===== src/rtl/wb16_initiator.sv =====
// wb16_initiator
// Turns a single-word command handshake into one Wishbone classic read or
// write cycle on the 16-bit channel register bus. A cycle that receives no ack
// within TMO clocks is aborted and reported as an error. A one-clock GAP after
// every cycle absorbs the responders' registered ack, which is still high then.
//
// Ports:
//   wb_clk, wb_rst          clock, synchronous active-high reset
//   cmd_req/we/adr/dat      command in, accepted when cmd_req & cmd_rdy
//   cmd_rdy                 ready for a command (IDLE and not in reset)
//   rsp_valid/dat/err       one-clock response pulse, data, timeout flag
//   wb_cyc/stb/we/adr/dat_o Wishbone initiator outputs
//   wb_dat_i, wb_ack        Wishbone responder inputs
module wb16_initiator #(
  parameter int unsigned ADRBITS = 4,
  parameter int unsigned TMOBITS = 4
) (
  input  logic               wb_clk,
  input  logic               wb_rst,
  input  logic               cmd_req,
  input  logic               cmd_we,
  input  logic [ADRBITS-1:0] cmd_adr,
  input  logic [15:0]        cmd_dat,
  output logic               cmd_rdy,
  output logic               rsp_valid,
  output logic [15:0]        rsp_dat,
  output logic               rsp_err,
  output logic               wb_cyc,
  output logic               wb_stb,
  output logic               wb_we,
  output logic [ADRBITS-1:0] wb_adr,
  output logic [15:0]        wb_dat_o,
  input  logic [15:0]        wb_dat_i,
  input  logic               wb_ack
);

  localparam logic [1:0] S_IDLE = 2'd0;
  localparam logic [1:0] S_BUS  = 2'd1;
  localparam logic [1:0] S_GAP  = 2'd2;

  localparam logic [TMOBITS-1:0] TMO = '1;

  logic [1:0]         r_state;
  logic [TMOBITS-1:0] r_tmo;
  logic               w_accept;
  logic               w_timeout;

  assign cmd_rdy   = (r_state == S_IDLE) & ~wb_rst;
  assign w_accept  = cmd_req & cmd_rdy;
  // Ack takes priority over an expiring counter in the same clock.
  assign w_timeout = (r_tmo == TMO) & ~wb_ack;

  assign wb_cyc    = (r_state == S_BUS);
  assign wb_stb    = (r_state == S_BUS);
  assign rsp_valid = (r_state == S_GAP);

  always_ff @(posedge wb_clk) begin
    if (wb_rst) begin
      r_state  <= S_IDLE;
      r_tmo    <= '0;
      rsp_dat  <= '0;
      rsp_err  <= 1'b0;
      wb_we    <= 1'b0;
      wb_adr   <= '0;
      wb_dat_o <= '0;
    end else begin
      case (r_state)
        S_IDLE: begin
          if (w_accept) begin
            wb_we    <= cmd_we;
            wb_adr   <= cmd_adr;
            wb_dat_o <= cmd_dat;
            r_tmo    <= '0;
            r_state  <= S_BUS;
          end
        end
        S_BUS: begin
          if (wb_ack) begin
            rsp_dat <= wb_we ? wb_dat_o : wb_dat_i;
            rsp_err <= 1'b0;
            r_state <= S_GAP;
          end else if (w_timeout) begin
            rsp_dat <= '1;
            rsp_err <= 1'b1;
            r_state <= S_GAP;
          end else if (r_tmo != TMO) begin
            r_tmo <= r_tmo + 1'b1;
          end
        end
        S_GAP: begin
          // Any ack seen here is the stale registered ack of the last cycle.
          r_state <= S_IDLE;
        end
        default: begin
          r_state <= S_IDLE;
        end
      endcase
    end
  end

endmodule


===== config.mk =====
export PLATFORM = ihp-sg13g2
export DESIGN_NAME = wb16_initiator
export DESIGN_NICKNAME = d
export VERILOG_FILES = /design/src/rtl/wb16_initiator.sv
export SDC_FILE = /design/constraint.sdc
export NUM_CORES = 1
export LEC_CHECK = 0
export BUFFER_PORTS_ARGS = -buffer_cell sg13g2_buf_2
export CORE_UTILIZATION = 30
export DETAILED_ROUTE_END_ITERATION = 10
export GPL_TIMING_DRIVEN = 0
export PLACE_DENSITY = 0.6
export SLEW_MARGIN = 15
export SYNTH_ARGS = -nofsm -noshare
export SYNTH_HDL_FRONTEND = slang
export SYNTH_SLANG_ARGS = --single-unit

===== constraint.sdc =====
create_clock -name wb_clk -period 0.9 [get_ports wb_clk]
set_input_delay 0 -clock wb_clk [delete_from_list [all_inputs] [get_ports wb_clk]]
set_output_delay 0 -clock wb_clk [all_outputs]
set_load 0.05 [all_outputs]

[Word-level counts from Yosys, hierarchy flattened]
Index checks and enable logic that the tools add are counted.
Operators by class
  add/subtract/negate cells: 1
  equality and inequality tests: 9
  multiplexer cells: 14
  bitwise gates (word level): 5
  reductions and logical operators: 7
Operators by type and width (number)
  $mux 16: 3
  $mux 4: 4
  $pmux 4 s2: 1
  $mux 2: 3
  $ne 2x2->1 const B: 3
  $reduce_and 2->1: 3
  $reduce_and 5->1: 1
  $add 4x1->4 const B: 1
  $eq 4x4->1 const B: 1
  $ne 4x4->1 const B: 1
  $pmux 2 s2: 1
  $reduce_bool 2->1: 2
  $and 1x1->1: 3
  $ne 3x1->1 const B: 1
  $eq 2x1->1 const B: 1
  $eq 2x2->1 const B: 1
  $logic_not 2->1: 1
  $mux 1: 2
  $ne 2x1->1 const B: 1
  $not 1->1: 2
Storage, ports and cells
  bits in registers: 44
  output and inout bits: 42

[Depth between registers and ports, before layout]
Gate-level depths: netlist (run 1).
  depth in word-level cells: 5
  depth in mapped cells: 6
  depth with buffers taken out: 5

[Least setup slack after synthesis (run 1)]
Ideal clock, no wire load.
  kind: reg-to-reg
  start: register r_state[0]
  end: register rsp_dat[0]
  library setup time: 0.129 ns
  arrival time: 0.956 ns
  data required time: 0.771 ns
  slack: -0.185 ns
  cell stages (with the launch flop): 7
  path buffers: 1
  clock period less this slack: 1.085 ns
  path through: dfrbpq_1 -> nand2b_1 -> inv_1 -> nand2_2 -> buf_4 -> nor2_1 -> nor3_2
Between the ends
  word-level cells in the longest chain between the ends: 2
Ends and longest elaborated chain
  from (decl): line 43  | logic [1:0] r_state;
  from (signal assigned): line 59  | r_state <= S_IDLE;
  from (signal assigned): line 74  | r_state <= S_BUS;
  from (signal assigned): line 81  | r_state <= S_GAP;
  $eq 2x1->1
  via wb_cyc: line 28  | output logic wb_cyc,
  $reduce_and 2->1 (no source line)
  to (signal assigned): line 79  | rsp_dat <= wb_we ? wb_dat_o : wb_dat_i;
  to (decl): line 26  | output logic [15:0] rsp_dat,
The timed path passes the listed nets, and every way through them passes these cells.
A chain may end at the register's enable or synchronous reset.

[Final worst setup path (run 1)]
  start: register r_tmo[2]
  end: register rsp_dat[15]
Between the ends
  word-level cells in the longest chain between the ends: 4
Ends and longest elaborated chain
  from (decl): line 44  | logic [TMOBITS-1:0] r_tmo;
  from (signal assigned): line 87  | r_tmo <= r_tmo + 1'b1;
  $eq 4x4->1: line 51  | assign w_timeout = (r_tmo == TMO) & ~wb_ack;
  $and 1x1->1: line 51
  $reduce_bool 2->1 (no source line)
  $reduce_and 2->1 (no source line)
Every way passes these cells.

==> impl_metrics.ini, run 1 <==
[outcome]
violations = negative setup slack
status = finished, violations left

[grt]
overflow = 0
track_usage = 0.05635
grt_pass1_vias = 2075
grt_max_degree = 9
grt_pass1_wl_um = 13750
antenna_found_initial = 0

[sta]
rsz0062_at_grt = yes
slew_headroom = 0.9264
post-route-min-period_ps = 914.5
setup_viol = 6
final_max_slew_viol_count = 0
worstMarginPinSlew_ps = 184.4
drv_fanout = 0
max_clock_freq_mhz = 1094
whs_ps = 56.68
finalCritPeriodShare = 1.016
setup_ws_ps = -14.48
skew_ps = 5.235
final_hold_viol_count = 0

[logic_synthesis]
avgSynthCellArea_um2 = 19.30
yosysUniqueCellTypes = 24
ys_seq_area_frac = 0.5395
synthTopCellsByArea = dfrbpq_1 (54%), mux2_1 (17%), nor2_1 (6.9%)
yosys.area.top_type_share = 0.5395
netlist_instances = 207
ys_ff_latch = 44
synth_area_mm2 = 0.003995
synth_warnings = 1
yosys.area.top_type = dfrbpq_1

[cts]
cts_htree_levels = 3
numCtsBuffers = 9
cts_tree = built
insertion_delay_ps = 230
cts_root_buf = buf_4
clock_sinks = 44
clockBufferDepth = 2
cts.reportedPaths.clkPinSlew_ps = 50

[setup_path]
worstSetupPathType = flip-flop to flip-flop
cp-end-kind = flip-flop
critical-path-max-stage-delay_ps = 190
cp_max_fo = 2
crit_arrival_ps = 1030
critPathSlowestCell = dfrbpq_2
worstPathRequired_ps = 1010
worst-path-buf-inv = 2
crit_chain = nand4_1, a21oi_2, buf_8, buf_2, nor2_1, nor3_2
cp_top_family = simple AND/OR/NAND/NOR gates
startpoint_type = flip-flop

[final_layout]
multiInputGateArea_mm2 = 0.001716
ff_latch_area_mm2 = 0.002168
finalInstanceArea_mm2 = 0.006062
final_util = 0.4660
nNetsFinal = 433
syn_to_final_growth_pct = 51.73
drive_gt1_frac = 0.3552
antenna_cells = 0
fillers = 761

[drt]
ant_nets = 0
via_count = 1926
wl_metal2_um = 5242
drtIter0Drc = 51
wl_per_cell_um = 23.25
top_layer_used = Metal4
viasPerCell = 4.851
drcViolationCount = 0
wl_metal4_um = 130
metal3_wirelength_um = 3857
firstDrtPassIters = 4
wl_um = 9229

[power]
leakage_nw = 478.8
powerDensity_mw_per_mm2 = 741.2
ir_drop_mv = 7.014

[flow_run]
maxCapViolCount = 0

[hold_path]
hold_class = input pin to flip-flop

[placed_design]
dp_slack_ps = -354.9
dp_hpwl_um = 7029
port_buffers = 81
placed_area_mm2 = 0.005195
gp_congestion = 0.5217

[floorplanning]
core_area_mm2 = 0.01301
dieArea_mm2 = 0.02262
rows = 30
die_w_um = 150.4
die_y_um = 150.4
pin_count = 83
tapCellCount = 0
start_util = 0.3071
## cells by family (layout without fill, tap and decap cells)
logic type	Yosys count	count (layout)	share of synthesized area
AOI/OAI and AO/OA	10	10	0.02451
other	1	44	0.001817
and+or+nand+nor	97	97	0.2212
buffers and inverters	17	164	0.04042
DFF	44	44	0.5395
muxes	38	38	0.1726
## cell type report
| class | count | area share |
|---|---|---|
| Clock buffer | 12 | 0.02514 |
| Clock inverter | 4 | 0.003592 |
| Timing Repair Buffer | 131 | 0.2415 |
| Buffer | 13 | 0.03173 |
| Sequential cell | 44 | 0.3577 |
| Inverter | 4 | 0.004490 |
| Multi-Input combinational cell | 145 | 0.2831 |
| Tie cell | 44 | 0.05268 |
## metrics by stage
stage	instances	TNS [ps]	power, W
global route	397	-1004	0.004684
detailed placement	341	-8110	0.003531
finish	397	-48.89	0.004493
CTS	395	-236.7	0.004526
global placement	331	-1484	0.003513
floorplan	250	-0.7762	0.003311
## final timing paths
check | end | from | slack [ps] | cells after the start
setup / recovery | rsp_dat[15] | r_tmo[2] | -10 | 6
hold / removal | r_tmo[2] | cmd_req | 60 | 4
setup reg to reg | rsp_dat[15] | r_tmo[2] | -10 | 6
hold reg to reg | rsp_dat[11] | rsp_dat[11] | 310 | 2
## worst register-to-register path, stage by stage, from the launching register on
cell and delay [ps]:
dfrbpq_2 190, nand4_1 160, a21oi_2 150, buf_8 100, buf_2 80, nor2_1 40
nor3_2 80
## power breakdown
group,internal [W],switching (W)
sequential,0.00278,0.0000438
clock,0.000418,0.000462
combinational,0.000382,0.000410
## registers in the layout, indices dropped and copies added (netlist names)
| name | cells |
|---|---|
| rsp_err | 1 |
| wb_dat_o | 16 |
| r_tmo | 4 |
| rsp_dat | 16 |
| r_state | 2 |
| wb_we | 1 |
| wb_adr | 4 |
## layout by cell type (no fill, tap or decap), drive strengths merged, types with 2 or more instances in the layout
cell	synthesis	layout
buf	13	134
tiehi	1	44
dfrbpq	44	44
mux2	38	38
nor2	38	38
nor2b	24	24
dlygate4sd3	0	22
nor3	19	19
inv	4	8
nand2	7	7
a21oi	5	5
o21ai	4	4
nand3	3	3
and2	2	2
## per-layer routing
metal   vias to the layer above  track usage
Metal3                       25      0.08563
Metal5                        -            0
Metal2                      833       0.1455
Metal4                        0     0.001019
Metal1                     1068            -
## cell usage after synthesis (all sizes together)
cell type and number:
a21oi 5, a22oi 1, and2 2, and3 1
buf 13, dfrbpq 44, inv 4, mux2 38
nand2 7, nand2b 1, nand3 3, nand3b 1
nand4 1, nor2 38, nor2b 24, nor3 19
o21ai 4, tiehi 1
## repair_timing
item                                    in CTS  in global routing
setup buffers                               17                  2
endpoints found under the setup margin      35                 36
resized for setup                           23                  9
endpoints found under the hold margin       21                  0
hold buffers                                22                  0
pin swaps                                    5                  1
cloned                                       0                  0
No activity file was read; power rests on OpenSTA's default activity.
==> inputs of run 2 (changes only) <==
--- a/config.mk
+++ b/config.mk
@@ -6,10 +6,10 @@
 export NUM_CORES = 1
 export LEC_CHECK = 0
 export BUFFER_PORTS_ARGS = -buffer_cell sg13g2_buf_2
-export CORE_UTILIZATION = 30
+export CORE_UTILIZATION = 45
 export DETAILED_ROUTE_END_ITERATION = 10
 export GPL_TIMING_DRIVEN = 0
-export PLACE_DENSITY = 0.6
+export PLACE_DENSITY = 0.82
 export SLEW_MARGIN = 15
 export SYNTH_ARGS = -nofsm -noshare
 export SYNTH_HDL_FRONTEND = slang
==> run 2 against run 1 <==
The run still ends with negative setup slack unresolved. Critical path type unchanged. Critical path depth unchanged. Combinational power increased by 2%. Via count increased by 4.4%. Flip-flop and latch count unchanged. Design area increased by 1.6%. Setup slack got worse by 19 ps. Clock skew about the same. Core utilization increased by 26 points. Sequential share of layout area decreased by 0.57 points. Highest routed layer unchanged. Die area decreased by 26%. Largest power group unchanged.
==> impl_metrics.ini, run 2 (synthesis results as in run 1) <==
[outcome]
status = finished, violations left
violations = negative setup slack

[setup_path]
crit_chain = nand4_1, a21oi_2, buf_8, buf_16, nor2_2, nor3_2
worstPathRequired_ps = 1000
cp-end-kind = flip-flop
startpoint_type = flip-flop
worstSetupPathType = flip-flop to flip-flop
crit_arrival_ps = 1040
critPathSlowestCell = dfrbpq_2
cp_max_fo = 8
critical-path-max-stage-delay_ps = 190

[sta]
setup_tns_ps = -208.9
max_clock_freq_mhz = 1071
setup_viol = 11
post-route-min-period_ps = 933.5
slew_headroom = 0.9245
final_max_slew_viol_count = 0
rsz0062_at_grt = yes
setup_ws_ps = -33.46
worstMarginPinSlew_ps = 189.2
finalCritPeriodShare = 1.037
skew_ps = 5.031
drv_fanout = 0
final_hold_viol_count = 0

[cts]
insertion_delay_ps = 230
cts_tree = built
clockBufferDepth = 2
clock_sinks = 44
cts_root_buf = buf_4
cts.reportedPaths.clkPinSlew_ps = 50
cts_htree_levels = 3
numCtsBuffers = 9

[placed_design]
port_buffers = 81
gp_congestion = 0.5466
placed_area_mm2 = 0.005195
dp_hpwl_um = 7016

[drt]
wl_um = 9688
ant_nets = 0
firstDrtPassIters = 4
wl_per_cell_um = 24.28
wl_metal4_um = 409
viasPerCell = 5.038
metal3_wirelength_um = 3517
via_count = 2010
drcViolationCount = 0
drtIter0Drc = 123
wl_metal2_um = 5761
top_layer_used = Metal4

[final_layout]
most-common-layout-cells = buf_2 (87), tiehi (44), mux2_1 (38)
drive_gt1_frac = 0.3960
finalInstanceArea_mm2 = 0.006160
top_regs = rsp_dat: 16 flops, wb_dat_o: 16 flops
fillers = 380
layout_commonest_cell = buf_2
ff_latch_area_mm2 = 0.002168
nNetsFinal = 435
antenna_cells = 0
multiInputGateArea_mm2 = 0.001780
syn_to_final_growth_pct = 54.18

[floorplanning]
die_w_um = 129.2
core_area_mm2 = 0.008491
tapCellCount = 0
pin_count = 83
die_y_um = 129.2
rows = 24
dieArea_mm2 = 0.01670
start_util = 0.4705

[grt]
overflow = 0
antenna_found_initial = 0
track_usage = 0.08106
grt_pass1_vias = 2028
grt_pass1_wl_um = 14330
grt_max_degree = 9

[power]
powerDensity_mw_per_mm2 = 734.1
ir_drop_mv = 7.244
leakage_nw = 196.4

[hold_path]
hold_class = input pin to flip-flop

[flow_run]
maxCapViolCount = 0
-- run 2: metal layers --
| layer | track usage | vias up |
|---|---|---|
| Metal2 | 0.2333 | 884 |
| Metal5 | 0 | - |
| Metal1 | - | 1067 |
| Metal3 | 0.1063 | 59 |
| Metal4 | 0 | 0 |
-- run 2: path summary, 6_finish.rpt --
kind,cells past startpoint,end,slack [ps],from
max reg2reg,6,rsp_dat[4],-30,r_tmo[3]
max,6,rsp_dat[4],-30,r_tmo[3]
min,4,r_tmo[0],50,wb_ack
min reg2reg,2,rsp_dat[5],310,rsp_dat[5]
-- run 2: where the power goes --
group          internal, W  switching [W]  total (W)
sequential         0.00278      0.0000503    0.00283
clock             0.000419       0.000466   0.000884
combinational     0.000390       0.000422   0.000812
total              0.00358       0.000938    0.00452
-- run 2: layout make-up --
class / instances / share of cell area
timing repair buffer: 133 / 0.2433
clock buffer: 12 / 0.02474
clock inverter: 4 / 0.003535
buffer: 13 / 0.03122
multi-input combinational: 145 / 0.2890
tie: 44 / 0.05184
inverter: 4 / 0.004418
sequential: 44 / 0.3520
-- run 2: what timing repair did --
action / 4_1_cts / 5_1_grt
endpoints found under the hold margin: 21 / 0
hold buffers: 21 / 0
setup endpoints to repair: 33 / 40
setup buffers: 15 / 8
pin swaps: 9 / 10
gates resized for setup: 31 / 20
gates cloned: 0 / 0
-- run 2: worst max-delay path: cells and delay by family, from the launching register on --
family          cells  cell delay (ps)
simple gates        3              270
compound gates      1              150
buf+inv             2              180
flops               1              190
-- run 2: through the flow --
step                instances  hold slack (ps)    util  setup WS [ps]  power (W)
floorplan                 250            131.3       -        -0.7762   0.003311
global placement          331            191.5  0.6032         -129.7   0.003503
detailed placement        341            192.7  0.6118         -348.5   0.003528
CTS                       393            40.18  0.7045         -38.31   0.004500
global route              399            46.21  0.7254         -79.53   0.004675
finish                    399            51.11  0.7254         -33.46   0.004522
==> inputs of run 3 (changes only) <==
--- a/config.mk
+++ b/config.mk
@@ -6,10 +6,12 @@
 export NUM_CORES = 1
 export LEC_CHECK = 0
 export BUFFER_PORTS_ARGS = -buffer_cell sg13g2_buf_2
-export CORE_UTILIZATION = 45
+export CELL_PAD_IN_SITES_DETAIL_PLACEMENT = 1
+export CELL_PAD_IN_SITES_GLOBAL_PLACEMENT = 1
+export CORE_UTILIZATION = 36
 export DETAILED_ROUTE_END_ITERATION = 10
 export GPL_TIMING_DRIVEN = 0
-export PLACE_DENSITY = 0.82
+export PLACE_DENSITY = 0.83
 export SLEW_MARGIN = 15
 export SYNTH_ARGS = -nofsm -noshare
 export SYNTH_HDL_FRONTEND = slang
==> run 3 against run 2 <==
Critical endpoint is now r_state[0]. Wire length up 6.6%. Worst hold slack worse by 4.0 ps. Flip-flop and latch count unchanged. The run still ends with negative setup slack unresolved. Maximum frequency down 1.7%. Clock skew up 0.91 ps.
==> impl_metrics.ini, run 3 (synthesis results as in run 1) <==
[outcome]
status = finished, violations left
violations = negative setup slack

[setup_path]
startpoint_type = flip-flop
r2r_cells = 6
r2r_slack_ps = -50
cp_max_fo = 4
setup.worst_path.start = r_state[1]
crit_arrival_ps = 1040
worstPathRequired_ps = 990
timing.rr.end = r_state[0]
cp-end-kind = flip-flop
worstSetupPathType = flip-flop to flip-flop
crit_end = r_state[0]
r2r_start = r_state[1]

[final_layout]
fillers = 697
multiInputGateArea_mm2 = 0.001825
top_regs = rsp_dat: 16 flops, wb_dat_o: 16 flops
nNetsFinal = 436
syn_to_final_growth_pct = 55.54
ff_latch_area_mm2 = 0.002168
final_util = 0.5819
antenna_cells = 0
finalInstanceArea_mm2 = 0.006214
most-common-layout-cells = buf_2 (81), tiehi (44), mux2_1 (38)
layout_commonest_cell = buf_2
drive_gt1_frac = 0.4075

[cts]
cts_root_buf = buf_4
clock_sinks = 44
cts_htree_levels = 3
numCtsBuffers = 9
cts.reportedPaths.clkPinSlew_ps = 50
cts_tree = built
clockBufferDepth = 2
insertion_delay_ps = 230

[drt]
drcViolationCount = 0
wl_per_cell_um = 25.81
wl_um = 10320
viasPerCell = 4.918
firstDrtPassIters = 4
drtIter0Drc = 80
via_count = 1967
ant_nets = 0

[placed_design]
placed_area_mm2 = 0.005195
dp_hpwl_um = 7518
port_buffers = 81
gp_congestion = 0.5327

[sta]
setup_viol = 4
skew_ps = 5.937
worstMarginPinSlew_ps = 238.1
max_clock_freq_mhz = 1053
final_hold_viol_count = 0
drv_fanout = 0
rsz0062_at_grt = yes
slew_headroom = 0.9051
post-route-min-period_ps = 950.0
finalCritPeriodShare = 1.056
setup_ws_ps = -50.04
final_max_slew_viol_count = 0

[grt]
track_usage = 0.07219
overflow = 0
grt_pass1_vias = 2167
antenna_found_initial = 0
grt_pass1_wl_um = 15350
grt_max_degree = 9

[floorplanning]
tapCellCount = 0
dieArea_mm2 = 0.01970
pin_count = 83
die_w_um = 140.3
rows = 27
core_area_mm2 = 0.01068
start_util = 0.3741
die_y_um = 140.3

[power]
finalPower_w = 0.004538
ir_drop_mv = 6.732
leakage_nw = 286.5
powerDensity_mw_per_mm2 = 730.3

[hold_path]
hold_class = input pin to flip-flop

[flow_run]
maxCapViolCount = 0
## run 3: through the flow
step                      setup TNS [ps]  cells  worst slack (ps)  hold WS [ps]
final                             -70.63    400            -50.04         47.11
after global routing               -1646    400            -104.0         37.76
after CTS                         -303.4    395            -39.11         32.71
after detailed placement           -7766    341            -353.3         194.4
after global placement             -1388    331            -139.7         191.9
after floorplan                  -0.7762    250           -0.7762         131.3
## run 3: layout make-up
cell class,count,share of cell area
inverters,4,0.004380
tie cells,44,0.05139
multi-input cells,145,0.2937
clock inverters,4,0.003504
clock buffers,12,0.02453
repair buffers,134,0.2426
plain buffers,13,0.03095
flip-flops and latches,44,0.3489
## run 3: per-layer routing
| metal | track usage | vias up | wire length (um) |
|---|---|---|---|
| Metal5 | 0 | - | 0 |
| Metal4 | 0.003314 | 0 | 306 |
| Metal3 | 0.09676 | 33 | 3855 |
| Metal2 | 0.2021 | 866 | 6161 |
| Metal1 | - | 1068 | - |
## run 3: worst min-delay path by stage
stage	cells past startpoint	slack (ps)	to	start
global placement	2	190	wb_adr[3]	cmd_adr[3]
CTS	3	30	rsp_dat[12]	wb_rst
floorplan	1	130	wb_adr[0]	cmd_adr[0]
global route	3	40	rsp_dat[12]	wb_rst
detailed placement	2	190	wb_dat_o[12]	cmd_dat[12]
finish	3	50	rsp_dat[12]	wb_rst
## run 3: what timing repair did
item | CTS | global route
resized for setup | 32 | 24
hold buffers | 21 | 0
endpoints found under the hold margin | 21 | 0
pin swaps | 13 | 14
setup buffers | 18 | 6
endpoints found under the setup margin | 35 | 39
## run 3: worst max-delay path, stage by stage (launching register included)
cell,delay (ps)
dfrbpq_2,210
nand2b_2,160
inv_4,50
nand3_1,130
buf_1,100
buf_1,70
a21oi_1,100
## run 3: report_power, final
part	switching [W]	internal (W)
logic	0.000425	0.000393
clock network	0.000475	0.000419
registers	0.0000508	0.00278
total	0.000951	0.00359
